<file path="src/rtl/int_iq_pkg.sv">
// Shared types and constants for the integer issue queue.
//   IQ_DATA_W / IQ_TAG_W : operand and physical-tag widths used by the entry
//                          record; the queue's DATA_W / TAG_W must match them.
//   alu_opcode_e         : integer ALU opcode encodings.
//   int_iq_entry_t       : one queue slot (valid, destination, opcode fields,
//                          two source operands with producer tag and ready bit).
package int_iq_pkg;

  localparam int unsigned IQ_DATA_W = 32;
  localparam int unsigned IQ_TAG_W  = 6;

  typedef enum logic [6:0] {
    OPC_OP_IMM = 7'b0010011,
    OPC_OP     = 7'b0110011,
    OPC_LUI    = 7'b0110111,
    OPC_AUIPC  = 7'b0010111
  } alu_opcode_e;

  typedef struct packed {
    logic                 valid;
    logic [IQ_TAG_W-1:0]  rd_tag;
    logic [6:0]           opcode;
    logic [2:0]           func3;
    logic [6:0]           func7;
    logic [IQ_DATA_W-1:0] rs_data;
    logic [IQ_TAG_W-1:0]  rs_tag;
    logic                 rs_val;
    logic [IQ_DATA_W-1:0] rt_data;
    logic [IQ_TAG_W-1:0]  rt_tag;
    logic                 rt_val;
  } int_iq_entry_t;

endpackage

</file>
<file path="src/rtl/int_iq_oldest_select.sv">
// Priority encoder picking the oldest ready entry.
//   ready : per-entry ready flags, bit 0 is the oldest entry
//   found : at least one ready bit is set
//   idx   : lowest set index (0 when nothing is ready)
module int_iq_oldest_select
  import int_iq_pkg::*;
#(
  parameter int unsigned DEPTH = 4
) (
  input  logic [DEPTH-1:0]         ready,
  output logic                     found,
  output logic [$clog2(DEPTH)-1:0] idx
);

  localparam int unsigned IDX_W = $clog2(DEPTH);

  // Scan from the top down so the lowest ready index is written last.
  always_comb begin
    found = 1'b0;
    idx   = '0;
    for (int unsigned i = DEPTH; i > 0; i--) begin
      if (ready[i-1]) begin
        found = 1'b1;
        idx   = IDX_W'(i - 1);
      end
    end
  end

endmodule

</file>
<file path="src/rtl/int_issue_queue_ooo.sv">
// Age-ordered integer issue queue with oldest-ready-first selection.
// Holds renamed instructions until both source operands are available, wakes
// operands from NUM_CDB broadcast ports, and issues one instruction per cycle.
// Ports:
//   clk, reset (sync, active-low), flush
//   dispatch_*   : valid/ready input handshake carrying a renamed instruction
//   cdb_valid/tag/data : packed broadcast ports, port p at [p*W +: W]
//   issue_*      : valid/ready output handshake; data outputs are 0 when idle
//   occupancy    : number of valid entries
// DATA_W and TAG_W must equal the package widths IQ_DATA_W and IQ_TAG_W.
module int_issue_queue_ooo
  import int_iq_pkg::*;
#(
  parameter int unsigned DEPTH   = 4,
  parameter int unsigned DATA_W  = IQ_DATA_W,
  parameter int unsigned TAG_W   = IQ_TAG_W,
  parameter int unsigned NUM_CDB = 2
) (
  input  logic                       clk,
  input  logic                       reset,
  input  logic                       flush,
  input  logic                       dispatch_valid,
  output logic                       dispatch_ready,
  input  logic [DATA_W-1:0]          dispatch_rs_data,
  input  logic [DATA_W-1:0]          dispatch_rt_data,
  input  logic [TAG_W-1:0]           dispatch_rs_tag,
  input  logic [TAG_W-1:0]           dispatch_rt_tag,
  input  logic                       dispatch_rs_val,
  input  logic                       dispatch_rt_val,
  input  logic [6:0]                 dispatch_opcode,
  input  logic [2:0]                 dispatch_func3,
  input  logic [6:0]                 dispatch_func7,
  input  logic [TAG_W-1:0]           dispatch_rd_tag,
  input  logic [NUM_CDB-1:0]         cdb_valid,
  input  logic [NUM_CDB*TAG_W-1:0]   cdb_tag,
  input  logic [NUM_CDB*DATA_W-1:0]  cdb_data,
  output logic                       issue_valid,
  input  logic                       issue_ready,
  output logic [DATA_W-1:0]          issue_rs_data,
  output logic [DATA_W-1:0]          issue_rt_data,
  output logic [TAG_W-1:0]           issue_rd_tag,
  output logic [6:0]                 issue_opcode,
  output logic [2:0]                 issue_funct3,
  output logic [6:0]                 issue_funct7,
  output logic [$clog2(DEPTH+1)-1:0] occupancy
);

  localparam int unsigned CNT_W = $clog2(DEPTH + 1);
  localparam int unsigned IDX_W = $clog2(DEPTH);

  int_iq_entry_t q       [DEPTH];
  int_iq_entry_t woken   [DEPTH];
  int_iq_entry_t shifted [DEPTH];
  int_iq_entry_t q_nxt   [DEPTH];
  int_iq_entry_t new_e;

  logic [CNT_W-1:0] count, count_nxt, ins_pos;
  logic [DEPTH-1:0] rdy;
  logic             sel_found;
  logic [IDX_W-1:0] sel_idx;
  logic             issue_fire, disp_fire;

  // Returns {val, data}; an operand already valid is never overwritten and
  // the lowest-numbered matching port supplies the data.
  function automatic logic [IQ_DATA_W:0] wake(
    input logic                      val,
    input logic [IQ_TAG_W-1:0]       tag,
    input logic [IQ_DATA_W-1:0]      data,
    input logic [NUM_CDB-1:0]        cv,
    input logic [NUM_CDB*TAG_W-1:0]  ct,
    input logic [NUM_CDB*DATA_W-1:0] cd
  );
    logic                 hit;
    logic [IQ_DATA_W-1:0] d;
    hit = val;
    d   = data;
    for (int unsigned p = 0; p < NUM_CDB; p++) begin
      if (!hit && cv[p] && (ct[p*TAG_W +: TAG_W] == tag)) begin
        hit = 1'b1;
        d   = cd[p*DATA_W +: DATA_W];
      end
    end
    return {hit, d};
  endfunction

  always_comb begin
    for (int unsigned i = 0; i < DEPTH; i++) begin
      rdy[i] = q[i].valid && q[i].rs_val && q[i].rt_val;
    end
  end

  int_iq_oldest_select #(.DEPTH(DEPTH)) u_sel (
    .ready (rdy),
    .found (sel_found),
    .idx   (sel_idx)
  );

  assign dispatch_ready = (count < CNT_W'(DEPTH)) && reset && !flush;
  assign issue_valid    = sel_found && reset;
  assign issue_fire     = issue_valid && issue_ready;
  assign disp_fire      = dispatch_valid && dispatch_ready;
  assign occupancy      = reset ? count : '0;

  assign issue_rs_data = issue_valid ? q[sel_idx].rs_data : '0;
  assign issue_rt_data = issue_valid ? q[sel_idx].rt_data : '0;
  assign issue_rd_tag  = issue_valid ? q[sel_idx].rd_tag  : '0;
  assign issue_opcode  = issue_valid ? q[sel_idx].opcode  : '0;
  assign issue_funct3  = issue_valid ? q[sel_idx].func3   : '0;
  assign issue_funct7  = issue_valid ? q[sel_idx].func7   : '0;

  // Wakeup is computed on the current slots first, then the collapse moves
  // the woken copy, so an entry shifting down keeps a capture from this cycle.
  always_comb begin
    for (int unsigned i = 0; i < DEPTH; i++) begin
      woken[i] = q[i];
      if (q[i].valid) begin
        {woken[i].rs_val, woken[i].rs_data} =
          wake(q[i].rs_val, q[i].rs_tag, q[i].rs_data, cdb_valid, cdb_tag, cdb_data);
        {woken[i].rt_val, woken[i].rt_data} =
          wake(q[i].rt_val, q[i].rt_tag, q[i].rt_data, cdb_valid, cdb_tag, cdb_data);
      end
    end

    for (int unsigned i = 0; i < DEPTH - 1; i++) begin
      shifted[i] = woken[i+1];
    end
    shifted[DEPTH-1] = '0;

    new_e        = '0;
    new_e.valid  = 1'b1;
    new_e.rd_tag = dispatch_rd_tag;
    new_e.opcode = dispatch_opcode;
    new_e.func3  = dispatch_func3;
    new_e.func7  = dispatch_func7;
    new_e.rs_tag = dispatch_rs_tag;
    new_e.rt_tag = dispatch_rt_tag;
    {new_e.rs_val, new_e.rs_data} =
      wake(dispatch_rs_val, dispatch_rs_tag, dispatch_rs_data, cdb_valid, cdb_tag, cdb_data);
    {new_e.rt_val, new_e.rt_data} =
      wake(dispatch_rt_val, dispatch_rt_tag, dispatch_rt_data, cdb_valid, cdb_tag, cdb_data);

    ins_pos = issue_fire ? (count - CNT_W'(1)) : count;

    for (int unsigned i = 0; i < DEPTH; i++) begin
      q_nxt[i] = woken[i];
      if (issue_fire && (i >= 32'(sel_idx))) begin
        q_nxt[i] = shifted[i];
      end
      if (disp_fire && (i == 32'(ins_pos))) begin
        q_nxt[i] = new_e;
      end
    end

    case ({disp_fire, issue_fire})
      2'b10:   count_nxt = count + CNT_W'(1);
      2'b01:   count_nxt = count - CNT_W'(1);
      default: count_nxt = count;
    endcase
  end

  always_ff @(posedge clk) begin
    if (!reset || flush) begin
      count <= '0;
      for (int unsigned i = 0; i < DEPTH; i++) begin
        q[i] <= '0;
      end
    end else begin
      count <= count_nxt;
      for (int unsigned i = 0; i < DEPTH; i++) begin
        q[i] <= q_nxt[i];
      end
    end
  end

endmodule

</file>
<file path="config.mk">
export PLATFORM = ihp-sg13g2
export DESIGN_NAME = int_issue_queue_ooo
export DESIGN_NICKNAME = d
export VERILOG_FILES = /design/src/rtl/int_iq_pkg.sv /design/src/rtl/int_iq_oldest_select.sv /design/src/rtl/int_issue_queue_ooo.sv
export SDC_FILE = /design/constraint.sdc
export NUM_CORES = 1
export LEC_CHECK = 0
export BUFFER_PORTS_ARGS = -buffer_cell sg13g2_buf_2
export CAP_MARGIN = 25
export CORE_AREA = 20 20 349 352
export DETAILED_ROUTE_END_ITERATION = 16
export DIE_AREA = 0 0 369 372
export PLACE_DENSITY_LB_ADDON = 0.25
export SLEW_MARGIN = 15
export SYNTH_ARGS = -nofsm -noshare
export SYNTH_HDL_FRONTEND = slang
export SYNTH_SLANG_ARGS = --single-unit
</file>
<file path="constraint.sdc">
create_clock -name clk -period 1.9 [get_ports clk]
set_input_delay 0.38 -clock clk [delete_from_list [all_inputs] [get_ports clk]]
set_output_delay 0.38 -clock clk [all_outputs]
set_load 0.05 [all_outputs]
</file>
## Word level (Yosys, flattened, before mapping)

Memories as Yosys holds them, arrays and structs flattened.
Index checks and enable logic that the tools add are counted.

- Register bits after elaboration: 3
- Bits in writable memories: 408
- Bits of input ports: 184
- Output and inout bits: 92
- Memories kept: 1

Memory list:

| memory | words | bits a word | read ports | clocked after memory_dff | wr ports | line | RTL |
|---|---|---|---|---|---|---|---|
| q | 4 | 102 | 5 | 0 | 4 | int_issue_queue_ooo.sv:51 | `int_iq_entry_t q [DEPTH];` |

- $add $sub $neg: 2
- $lt $le $gt $ge: 4
- Equal/unequal tests: 25
- Multiplexer cells: 92
- Bitwise logic cells: 4
- Reductions and logical operators: 85

Operators with widths:

| cell | number |
|---|---|
| two-way mux 102 bit | 12 |
| two-way mux 32 bit | 26 |
| two-way mux 33 bit | 4 |
| equality test 6 bit | 20 |
| logical AND 1 bit | 60 |
| two-way mux 1 bit | 39 |
| zero test 1 bit | 22 |
| two-way mux 7 bit | 2 |
| two-way mux 3 bit | 3 |
| two-way mux 2 bit | 4 |
| equality test 2 x 3 -> 1 bit, first input constant | 2 |
| two-way mux 6 bit | 1 |
| one-hot mux 3 bit (2 select lines) | 1 |
| greater-or-equal comparator 1 x 2 -> 1 bit, first input constant | 2 |
| OR 1 bit | 4 |
| adder 3 x 1 -> 3 bit, second input constant | 1 |
| equality test 1 x 3 -> 1 bit, first input constant | 1 |
| zero test 3 bit | 1 |
| < comparator 3 bit, second input constant | 1 |
| subtractor 3 x 1 -> 3 bit, second input constant | 1 |
| equality test 2 x 1 -> 1 bit, second input constant | 1 |
| equality test 2 bit, second input constant | 1 |
| greater-or-equal comparator 2 bit, first input constant | 1 |
| nonzero test 2 bit | 1 |
| logical OR 1 bit | 1 |

## Depth between registers and ports, before layout

Gate-level depths: netlist (run 1).
An unclocked memory read counts as a cell.

- Word-level depth: 14
- Gate-level depth with buffers: 14
- Depth with buffers taken out: 7

## By module

From an unflattened synthesis (run 1), not the netlist that was laid out.

- Cell total of the unflattened synthesis: 4307
- Area, all modules: 61088.1 um^2

Modules (own cells, without submodules):

| module | times used | cells each | area an instance (um^2) | sequential area each (um^2) |
|---|---|---|---|---|
| int_issue_queue_ooo | 1 | 4301 | 61026.4 | 20134.4 |
| int_iq_oldest_select | 1 | 6 | 61.7 | 0.0 |

## Worst setup path before layout (run 1)

No wires, ideal clock.

- Path type: register -> output
- Start: mem q[2][101] (netlist bit)
- End: out issue_rt_data[12]
- Data arrival time: 1444 ps
- Data required time: 1520 ps
- Slack: 76 ps
- Cell stages (with the launch flop): 10
- Buffers on the path: 3
- Path through: dfrbpq_1 > buf_2 > inv_1 > nor3_1 > o21ai_1 > nand2_1 > buf_2 > buf_1 > mux4_1 > and2_1

RTL lines:

| what | line | RTL |
|---|---|---|
| start: declaration | int_issue_queue_ooo.sv:51 |  |
| end: declaration | int_issue_queue_ooo.sv:40 | `output logic [DATA_W-1:0] issue_rt_data,` |

==> out/metrics.cfg, run 1 <==
[status]
outcome = finished, violations left
violations = negative setup slack

[placed_design]
hpwl_um = 144000
dpl.cell_count = 4914
portBuffers = 275
place_ws_ns = -0.241
routabilityCongestion = 0.590

[yosys]
ys_warn_count = 1
synthTopCellsByArea = dfrbpq_1, mux2_1, a221oi_1, mux4_1, o21ai_1
synth_area_per_cell_um2 = 14.9
synthDistinctLibCells = 34
synth-main-ff-cell = dfrbpq_1
yosysTopAreaCell = dfrbpq_1
ys_seq_area_frac = 0.342
synthesis.area_um2 = 58900
ys_seq_elements = 411
netlist_instances = 3944
synth_top_area_share = 0.342

[sta]
grt_setup_unrepaired = yes
period_share = 1.09
setup_violations = 97
max_freq_mhz = 484
fin_ws_ns = -0.165
fin_skew_ns = 0.0127
hold_violations = 0
drv_fanout = 0
slew_headroom = 0.821
fin_hold_ws_ns = 0.281
slew_violations = 0
min_period_ns = 2.07
worstMarginPinSlew_ns = 0.448

[routing]
drt_first_pass_iters = 5
antenna_left = 0
drt_iter0_markers = 3307
drcViolationCount = 0
wl_um = 183000
wl_per_cell_um = 36.5
vias = 35300
vias_per_cell = 7.04

[grt]
antenna_found_initial = 0
grt.overflow.total = 0
grt_pass1_wl_um = 264000
grt_pass1_vias = 33500
grt_max_degree = 9
grt_usage = 0.167

[die]
fp.dieArea_um2 = 137000
ios = 276
start_util = 0.544
die_y_um = 372
nWellTaps = 0
row_count = 87
dieWidth_um = 369
core_area_um2 = 108000

[cells_and_area]
nNetsFinal = 5203
antenna_cells = 0
fin_cells = 5022
num-fill-cells = 5141
multi_input_area_um2 = 32100
seqCellArea_um2 = 20100
drive_gt1_frac = 0.163
area_growth_pct = 26.3
final_util = 0.688

[min_path]
hold_class = in2reg

[cts]
clk_pin_slew_ns = 0.03
htreeDepth = 3
numCtsBuffers = 61
tritoncts = built
cts_buffer_depth = 3
clockRootBuffer = buf_16
clock-sinks = 411
cts_hold_buf = 0
clock_latency_ns = 0.31

[worst_setup_path]
required_ns = 1.52
critPathMaxStageDelay_ns = 0.18
critical_path.max_fanout = 8
crit_slowest_cell = dfrbpq_1
crit_path_cell_trace = buf_1 -> nand3_1 -> buf_2 -> a21o_2 -> buf_16 -> buf_8 -> buf_8 -> mux4_1 -> and2_1 -> buf_8
r2r_slack_ns = -0.04
cp.arrival_ns = 1.69
end_kind = primary output
start_kind = register
path_class = reg2out
path_common_cell = buf_8

[power]
power_density_nw_per_um2 = 285
leakagePower_uw = 2.67
power_uw = 21200
peakVddDrop_uv = 21300

[run]
drv_cap = 0

[synth_stat cells (26+ instances only)]
cell / count
xnor2_1: 37
o21ai_1: 337
buf_4: 72
and3_1: 38
nand2b_1: 72
a21oi_1: 112
nand3_1: 220
dfrbpq_1: 411
nor2_1: 283
nor4_1: 48
nor3_1: 183
xor2_1: 87
inv_1: 194
a21o_1: 26
nand2_1: 245
buf_2: 219
mux4_1: 87
buf_1: 276
and2_1: 198
a221oi_1: 243
a22oi_1: 187
mux2_1: 298
[flip-flops by register name (all words and copies together) (netlist names)]
register  cells
count         3
q           408
[cell families (layout without fill, tap and decap cells)]
family,count (synthesis),count (layout),share of synthesized area
other,1,411,0.000123
muxes,385,385,0.148
DFF,411,411,0.342
AOI/OAI and AO/OA,905,905,0.169
and+or+nand+nor,1331,1331,0.196
xor gates and xnor gates,124,124,0.0306
buffers and inverters,787,1455,0.114
[final timing paths]
check                    start                 to  depth (start not counted)
max                   q[2][39]  issue_rs_data[31]                         10
min          dispatch_func7[6]           q[3][84]                          3
max reg2reg           q[2][39]           q[1][61]                         13
min reg2reg           q[0][16]           q[0][16]                          2
[routing by layer]
layer,vias up,wire (µm),share of wire,GRT usage
Metal1,16200,-,-,-
Metal4,147,20100,0.11,0.0220
Metal3,2633,79100,0.43,0.264
Metal5,-,1230,0.0067,0.000887
Metal2,16400,82600,0.45,0.395
[worst max-delay path: cells and delay by family, from the launching register on]
family	cells	cell delay [ns]
multiplexers	1	0.14
buffers and inverters	6	0.61
flip-flops	1	0.18
AND/OR/NAND/NOR	2	0.26
AO/OA/AOI/OAI	1	0.18
[area by class of cell]
class / count / share of cell area
timing repair buffer: 1194 / 0.202
tie: 411 / 0.0401
inverter: 195 / 0.0144
sequential: 411 / 0.271
clock buffer: 66 / 0.0403
multi-input combinational: 2745 / 0.432
[through the flow]
| stage | area [µm²] | setup TNS, ns |
|---|---|---|
| CTS | 73500 | -8.98 |
| detailed placement | 68500 | -28.54 |
| floorplan | 61900 | 0 |
| global placement | 68500 | -21.85 |
| finish | 74300 | -9.90 |
| global route | 74300 | -26.27 |
[power breakdown]
group          internal, µW  switching, µW
Combinational           562            924
Sequential            11800           23.8
Clock                  5050           2830
[cells in the final DEF (no fill, tap or decap), drive strengths merged]
master  synthesis  routed
buf           592    1260
tiehi           1     411
dfrbpq        411     411
o21ai         337     337
mux2          298     298
nor2          283     283
nand2         245     245
a221oi        243     243
nand3         220     220
and2          198     198
inv           195     195
a22oi         187     187
nor3          187     187
a21oi         112     112
xor2           87      87
mux4           87      87
nand2b         72      72
nor4           52      52
and3           38      38
xnor2          37      37
a21o           26      26
nand4          20      20
and4            6       6
or3             5       5
nor2b           3       3
or4             1       1
or2             1       1
[repair_timing]
item / 4_1_cts / 5_1_grt
pin swaps: 41 / 31
gates resized for setup: 244 / 93
endpoints found under the setup margin: 115 / 332
setup buffers: 21 / 22
Note: power is estimated with default switching activity, not from simulation.
==> run 2: changes to the inputs <==
CELL_PAD_IN_SITES_DETAIL_PLACEMENT = 1   (was unset)
CELL_PAD_IN_SITES_GLOBAL_PLACEMENT = 1   (was unset)
CORE_AREA = 20 20 368 371   (was 20 20 349 352)
DIE_AREA = 0 0 388 391   (was 0 0 369 372)
clock period = 2 ns   (was 1.9 ns; I/O delays follow)
==> run 2 against run 1 <==
Effect of this change:
- the flow still finishes with violations (negative setup slack)
- clock-buffer cell count unchanged
- critical path depth down 1
- critical endpoint is now issue_funct7[0]
- design area up 0.93%
- non-clock buffer count up 4
- register-to-register slack better by 0.03 ns
- sequential share of layout area down 0.25 points
- clock power down 4.3%
- first-iteration DRC count down 5.4%
- total power down 4.5%
- global-route usage up 0.20 points
- die area up 11%
- largest power group unchanged
==> out/metrics.cfg, run 2 (synthesis results as in run 1) <==
[status]
outcome = finished, violations left
violations = negative setup slack

[grt]
grt.overflow.total = 0  ; unchanged
grt_usage = 0.169  ; +0.00200
grt_max_degree = 9  ; unchanged
grt_pass1_vias = 34800  ; +4.0%
antenna_found_initial = 0  ; unchanged
grt_pass1_wl_um = 291000  ; +11%

[cells_and_area]
area_growth_pct = 27.4
antenna_cells = 0  ; unchanged
fin_cells = 5026  ; +0.080%
largest_reg_flops = 408  ; unchanged
top_register = q
final_cell_mix = buf_1, tiehi, dfrbpq_1
layout_commonest_cell = buf_1
nNetsFinal = 5207  ; +0.077%
reg_top3 = q (408), count (3)
drive_gt1_frac = 0.164  ; +0.00106
final_util = 0.621  ; -0.0666

[sta]
min_period_ns = 2.06
grt_setup_unrepaired = yes
setup_tns_ns = -1.11  ; +8.79 ns
worstMarginPinSlew_ns = 0.418  ; -0.0303 ns
max_freq_mhz = 486
slew_violations = 0  ; unchanged
slew_headroom = 0.833  ; +0.0121
fin_skew_ns = 0.0126  ; -0.000143 ns
drv_fanout = 0  ; unchanged
setup_violations = 54  ; -44%
hold_violations = 0  ; unchanged
fin_ws_ns = -0.0561  ; +0.109 ns
period_share = 1.03

[run]
drv_cap = 0  ; unchanged

[die]
die_y_um = 391  ; +5.1%
fp.dieArea_um2 = 152000  ; +11%
core_area_um2 = 121000  ; +12%
row_count = 92  ; +5.7%
ios = 276  ; unchanged
nWellTaps = 0  ; unchanged
dieWidth_um = 388  ; +5.1%
start_util = 0.487  ; -0.0573

[worst_setup_path]
path_class = reg2out
start_kind = register
cp.arrival_ns = 1.66  ; -0.03 ns
end_kind = primary output
required_ns = 1.60  ; +0.08 ns
worstRegToRegCells = 11  ; -2
critical_path.max_fanout = 5  ; -3

[placed_design]
routabilityCongestion = 0.571  ; -3.2%
portBuffers = 275  ; unchanged
dpl.cell_count = 4911  ; -0.061%
hpwl_um = 162000  ; +12%
place_ws_ns = -0.296  ; -0.0548 ns

[power]
leakagePower_uw = 2.88  ; +7.9%
peakVddDrop_uv = 11000  ; -48%
power_density_nw_per_um2 = 270  ; -5.4%

[min_path]
hold_depth = 3  ; unchanged
hold_class = in2reg

[cts]
clk_pin_slew_ns = 0.03  ; about the same
cts_buffer_depth = 3  ; unchanged
clockRootBuffer = buf_16
tritoncts = built
clock-sinks = 411  ; unchanged
htreeDepth = 3  ; unchanged
clock_latency_ns = 0.31  ; about the same
numCtsBuffers = 61  ; unchanged

[routing]
wl_um = 207000  ; +13%
drt_iter0_markers = 3128  ; -5.4%
wl_metal3_um = 86500  ; +9.3%
wl_metal4_um = 19400  ; -3.5%
drt_first_pass_iters = 5  ; unchanged
vias = 35600  ; +0.80%
vias_per_cell = 7.09  ; +0.72%
metal2Wirelength_um = 100000  ; +21%
drcViolationCount = 0  ; unchanged
wl_per_cell_um = 41.2  ; +13%
antenna_left = 0  ; unchanged

## run 2: cell count changes in the layout (fill, tap and decap cells not counted), moves of 2 or more
cell / before / now
buf_2: 343 / 320
buf_16: 102 / 122
buf_1: 502 / 510
buf_8: 228 / 220
buf_4: 85 / 92
and2_1: 174 / 168
and2_2: 24 / 30
nor3_1: 176 / 174
nor3_2: 11 / 13
## run 2: routing by layer
layer / vias to the layer above / share of wire / global-route usage
Metal2: 17100 / 0.48 / 0.411
Metal5: - / 0.0036 / 0.000270
Metal3: 2239 / 0.42 / 0.261
Metal4: 82 / 0.094 / 0.0171
Metal1: 16200 / - / -
## run 2: power breakdown
part | switching (µW) | internal (µW)
registers | 23.2 | 11200
clock network | 2750 | 4790
logic | 924 | 538
total | 3690 | 16500
## run 2: final timing paths
kind,endpoint,slack (ns),start
max,issue_funct7[0],-0.06,q[3][39]
min,q[3][91],0.31,dispatch_opcode[3]
max reg2reg,q[0][12],-0.01,q[1][0]
min reg2reg,q[0][10],0.31,q[0][10]
## run 2: final cells by class
cell class	instances	area (µm²)
multi-input combinational	2745	32200
fill	8005	45800
tie	411	2980
sequential	411	20100
clock buffer	66	2990
timing repair buffer	1198	15700
inverter	195	1070
## run 2: critical path: stages (launching register included)
cell      delay (ns)
dfrbpq_1        0.20
nand3_1         0.15
o21ai_1         0.15
nand2_2         0.11
buf_8           0.12
buf_2           0.09
buf_8           0.08
mux4_1          0.23
and2_2          0.14
buf_8           0.09
## run 2: per-stage QoR
step | total power [µW] | area [µm²] | hold WS (ns)
floorplan | 12100 | 61900 | 0.277
global placement | 12700 | 68500 | 0.288
detailed placement | 12700 | 68500 | 0.299
CTS | 20100 | 74000 | 0.243
global route | 20600 | 75000 | 0.245
finish | 20200 | 75000 | 0.306
## run 2: what timing repair did
item	in CTS	in global routing
pin swaps	78	55
resized for setup	301	116
setup endpoints to repair	149	331
setup buffers	23	30
hold buffers	0	0
==> run 3: changes to the inputs <==
PLACE_DENSITY_LB_ADDON = 0.05   (was 0.25)
==> run 3 against run 2 <==
Effect of this change:
- the run still ends with negative setup slack unresolved
- global-route usage increased by 0.43 points
- combinational power about the same
- routed wire length increased by 0.55%
- critical path depth increased by 1
- clock skew increased by 0.0018 ns
- largest power group unchanged
- highest routed layer unchanged
==> out/metrics.cfg, run 3 (synthesis results as in run 1) <==
[cells_and_area]
layout_commonest_cell = buf_1
reg_top3 = q (408), count (3)
seqCellArea_um2 = 20100  ; about the same
area_growth_pct = 26.9
final_cell_mix = buf_1, tiehi, dfrbpq_1
largest_reg_flops = 408  ; unchanged
nNetsFinal = 5233  ; +0.50%
antenna_cells = 0  ; unchanged
top_register = q
num-fill-cells = 8012  ; +0.087%
final_area_um2 = 74700  ; -0.43%
multi_input_area_um2 = 32200  ; about the same
drive_gt1_frac = 0.166  ; +0.00173

[placed_design]
routabilityCongestion = 0.548  ; -4.1%
place_area_um2 = 68900  ; +0.57%
place_ws_ns = -0.236  ; +0.0599 ns
portBuffers = 275  ; unchanged
hpwl_um = 165000  ; +2.2%

[cts]
tritoncts = built
clk_pin_slew_ns = 0.03  ; about the same
cts_hold_buf = 0  ; unchanged
htreeDepth = 3  ; unchanged
clock-sinks = 411  ; unchanged
clock_latency_ns = 0.31  ; about the same
numCtsBuffers = 61  ; unchanged
clockRootBuffer = buf_16
cts_buffer_depth = 3  ; unchanged

[routing]
vias_per_cell = 6.97  ; -1.7%
wl_per_cell_um = 41.2  ; about the same
wl_um = 208000  ; +0.55%
drt_iter0_markers = 2975  ; -4.9%
drt_first_pass_iters = 5  ; unchanged
vias = 35200  ; -1.2%
antenna_left = 0  ; unchanged
drcViolationCount = 0  ; unchanged

[grt]
grt_use_metal4 = 0.0132  ; -0.00386
grt_use_metal3 = 0.272  ; +0.0111
grt_usage = 0.173  ; +0.00429
grt_pass1_vias = 35000  ; +0.40%
grt.overflow.total = 0  ; unchanged
grt_pass1_wl_um = 297000  ; +2.0%
grt_use_metal2 = 0.421  ; +0.00922
busiest_layer = Metal2
antenna_found_initial = 0  ; unchanged
grt_max_degree = 9  ; unchanged

[die]
nWellTaps = 0  ; unchanged
ios = 276  ; unchanged
core_area_um2 = 121000  ; unchanged
dieWidth_um = 388  ; unchanged
row_count = 92  ; unchanged
fp.dieArea_um2 = 152000  ; unchanged
start_util = 0.487  ; unchanged
die_y_um = 391  ; unchanged

[sta]
grt_setup_unrepaired = yes
hold_violations = 0  ; unchanged
slew_headroom = 0.852  ; +0.0187
fin_skew_ns = 0.0144  ; +0.00182 ns
drv_fanout = 0  ; unchanged
worstMarginPinSlew_ns = 0.371  ; -0.0468 ns
min_period_ns = 2.08  ; +0.0193 ns
max_freq_mhz = 482  ; -0.93%
slew_violations = 0  ; unchanged
period_share = 1.04  ; +0.00966
fin_hold_ws_ns = 0.298  ; -0.00779 ns
setup_violations = 68  ; +26%
setup_tns_ns = -1.95  ; -0.837 ns
fin_ws_ns = -0.0754  ; -0.0193 ns

[worst_setup_path]
required_ns = 1.60  ; about the same
worstRegToRegCells = 15  ; +4
start_kind = register
cp.arrival_ns = 1.68  ; +0.02 ns
end_kind = primary output
path_class = reg2out
critical_path.max_fanout = 7  ; +2

[power]
power_density_nw_per_um2 = 271  ; +0.42%
peakVddDrop_uv = 12400  ; +12%
leakagePower_uw = 2.91  ; +0.90%
power_uw = 20200  ; about the same

[status]
outcome = finished, violations left
violations = negative setup slack

[min_path]
hold_depth = 3  ; unchanged
hold_class = in2reg

[run]
drv_cap = 0  ; unchanged

run 3: cell count changes in the layout (fill, tap and decap cells not counted), sizes merged:
cell	previous run	this run
buf	1264	1290
run 3: final timing paths:
path / slack (ns) / from / endpoint
setup / recovery: -0.08 / q[2][101] / issue_rs_data[18]
hold / removal: 0.30 / dispatch_opcode[6] / q[3][94]
setup reg to reg: 0.05 / q[3][39] / q[0][59]
hold reg to reg: 0.31 / q[0][17] / q[0][17]
run 3: critical path, cell delays in order, from the launching register on:
cell	delay (ns)
dfrbpq_2	0.19
inv_1	0.06
nor3_2	0.13
o21ai_1	0.12
nand2_2	0.06
buf_8	0.12
buf_16	0.10
buf_8	0.10
mux4_1	0.26
and2_1	0.11
buf_8	0.09
run 3: power by group:
| part | internal [µW] | switching [µW] | total [µW] |
|---|---|---|---|
| logic | 542 | 924 | 1470 |
| registers | 11200 | 21.8 | 11200 |
| clock network | 4790 | 2740 | 7540 |
| total | 16500 | 3690 | 20200 |
run 3: final cells by class:
class,instances,area share
repair buffers,1224,0.206
inverters,195,0.0143
clock buffers,66,0.0401
tie cells,411,0.0399
multi-input cells,2745,0.430
flip-flops and latches,411,0.270
run 3: timing repair:
action	in CTS	in global routing
setup buffers	21	19
hold endpoints to repair	0	0
gates resized for setup	208	135
pin swaps	24	36
setup endpoints to repair	96	275
cloned	0	0
run 3: through the flow:
step / util / cells
floorplan: - / 4354
global placement: 0.570 / 4944
detailed placement: 0.570 / 4947
CTS: 0.609 / 5033
global route: 0.618 / 5052
finish: 0.618 / 5052
run 3: metal layers:
layer / routed length [µm] / up-vias
Metal5: 637 / -
Metal4: 16100 / 61
Metal3: 89400 / 1844
Metal2: 102000 / 17000
Metal1: - / 16300
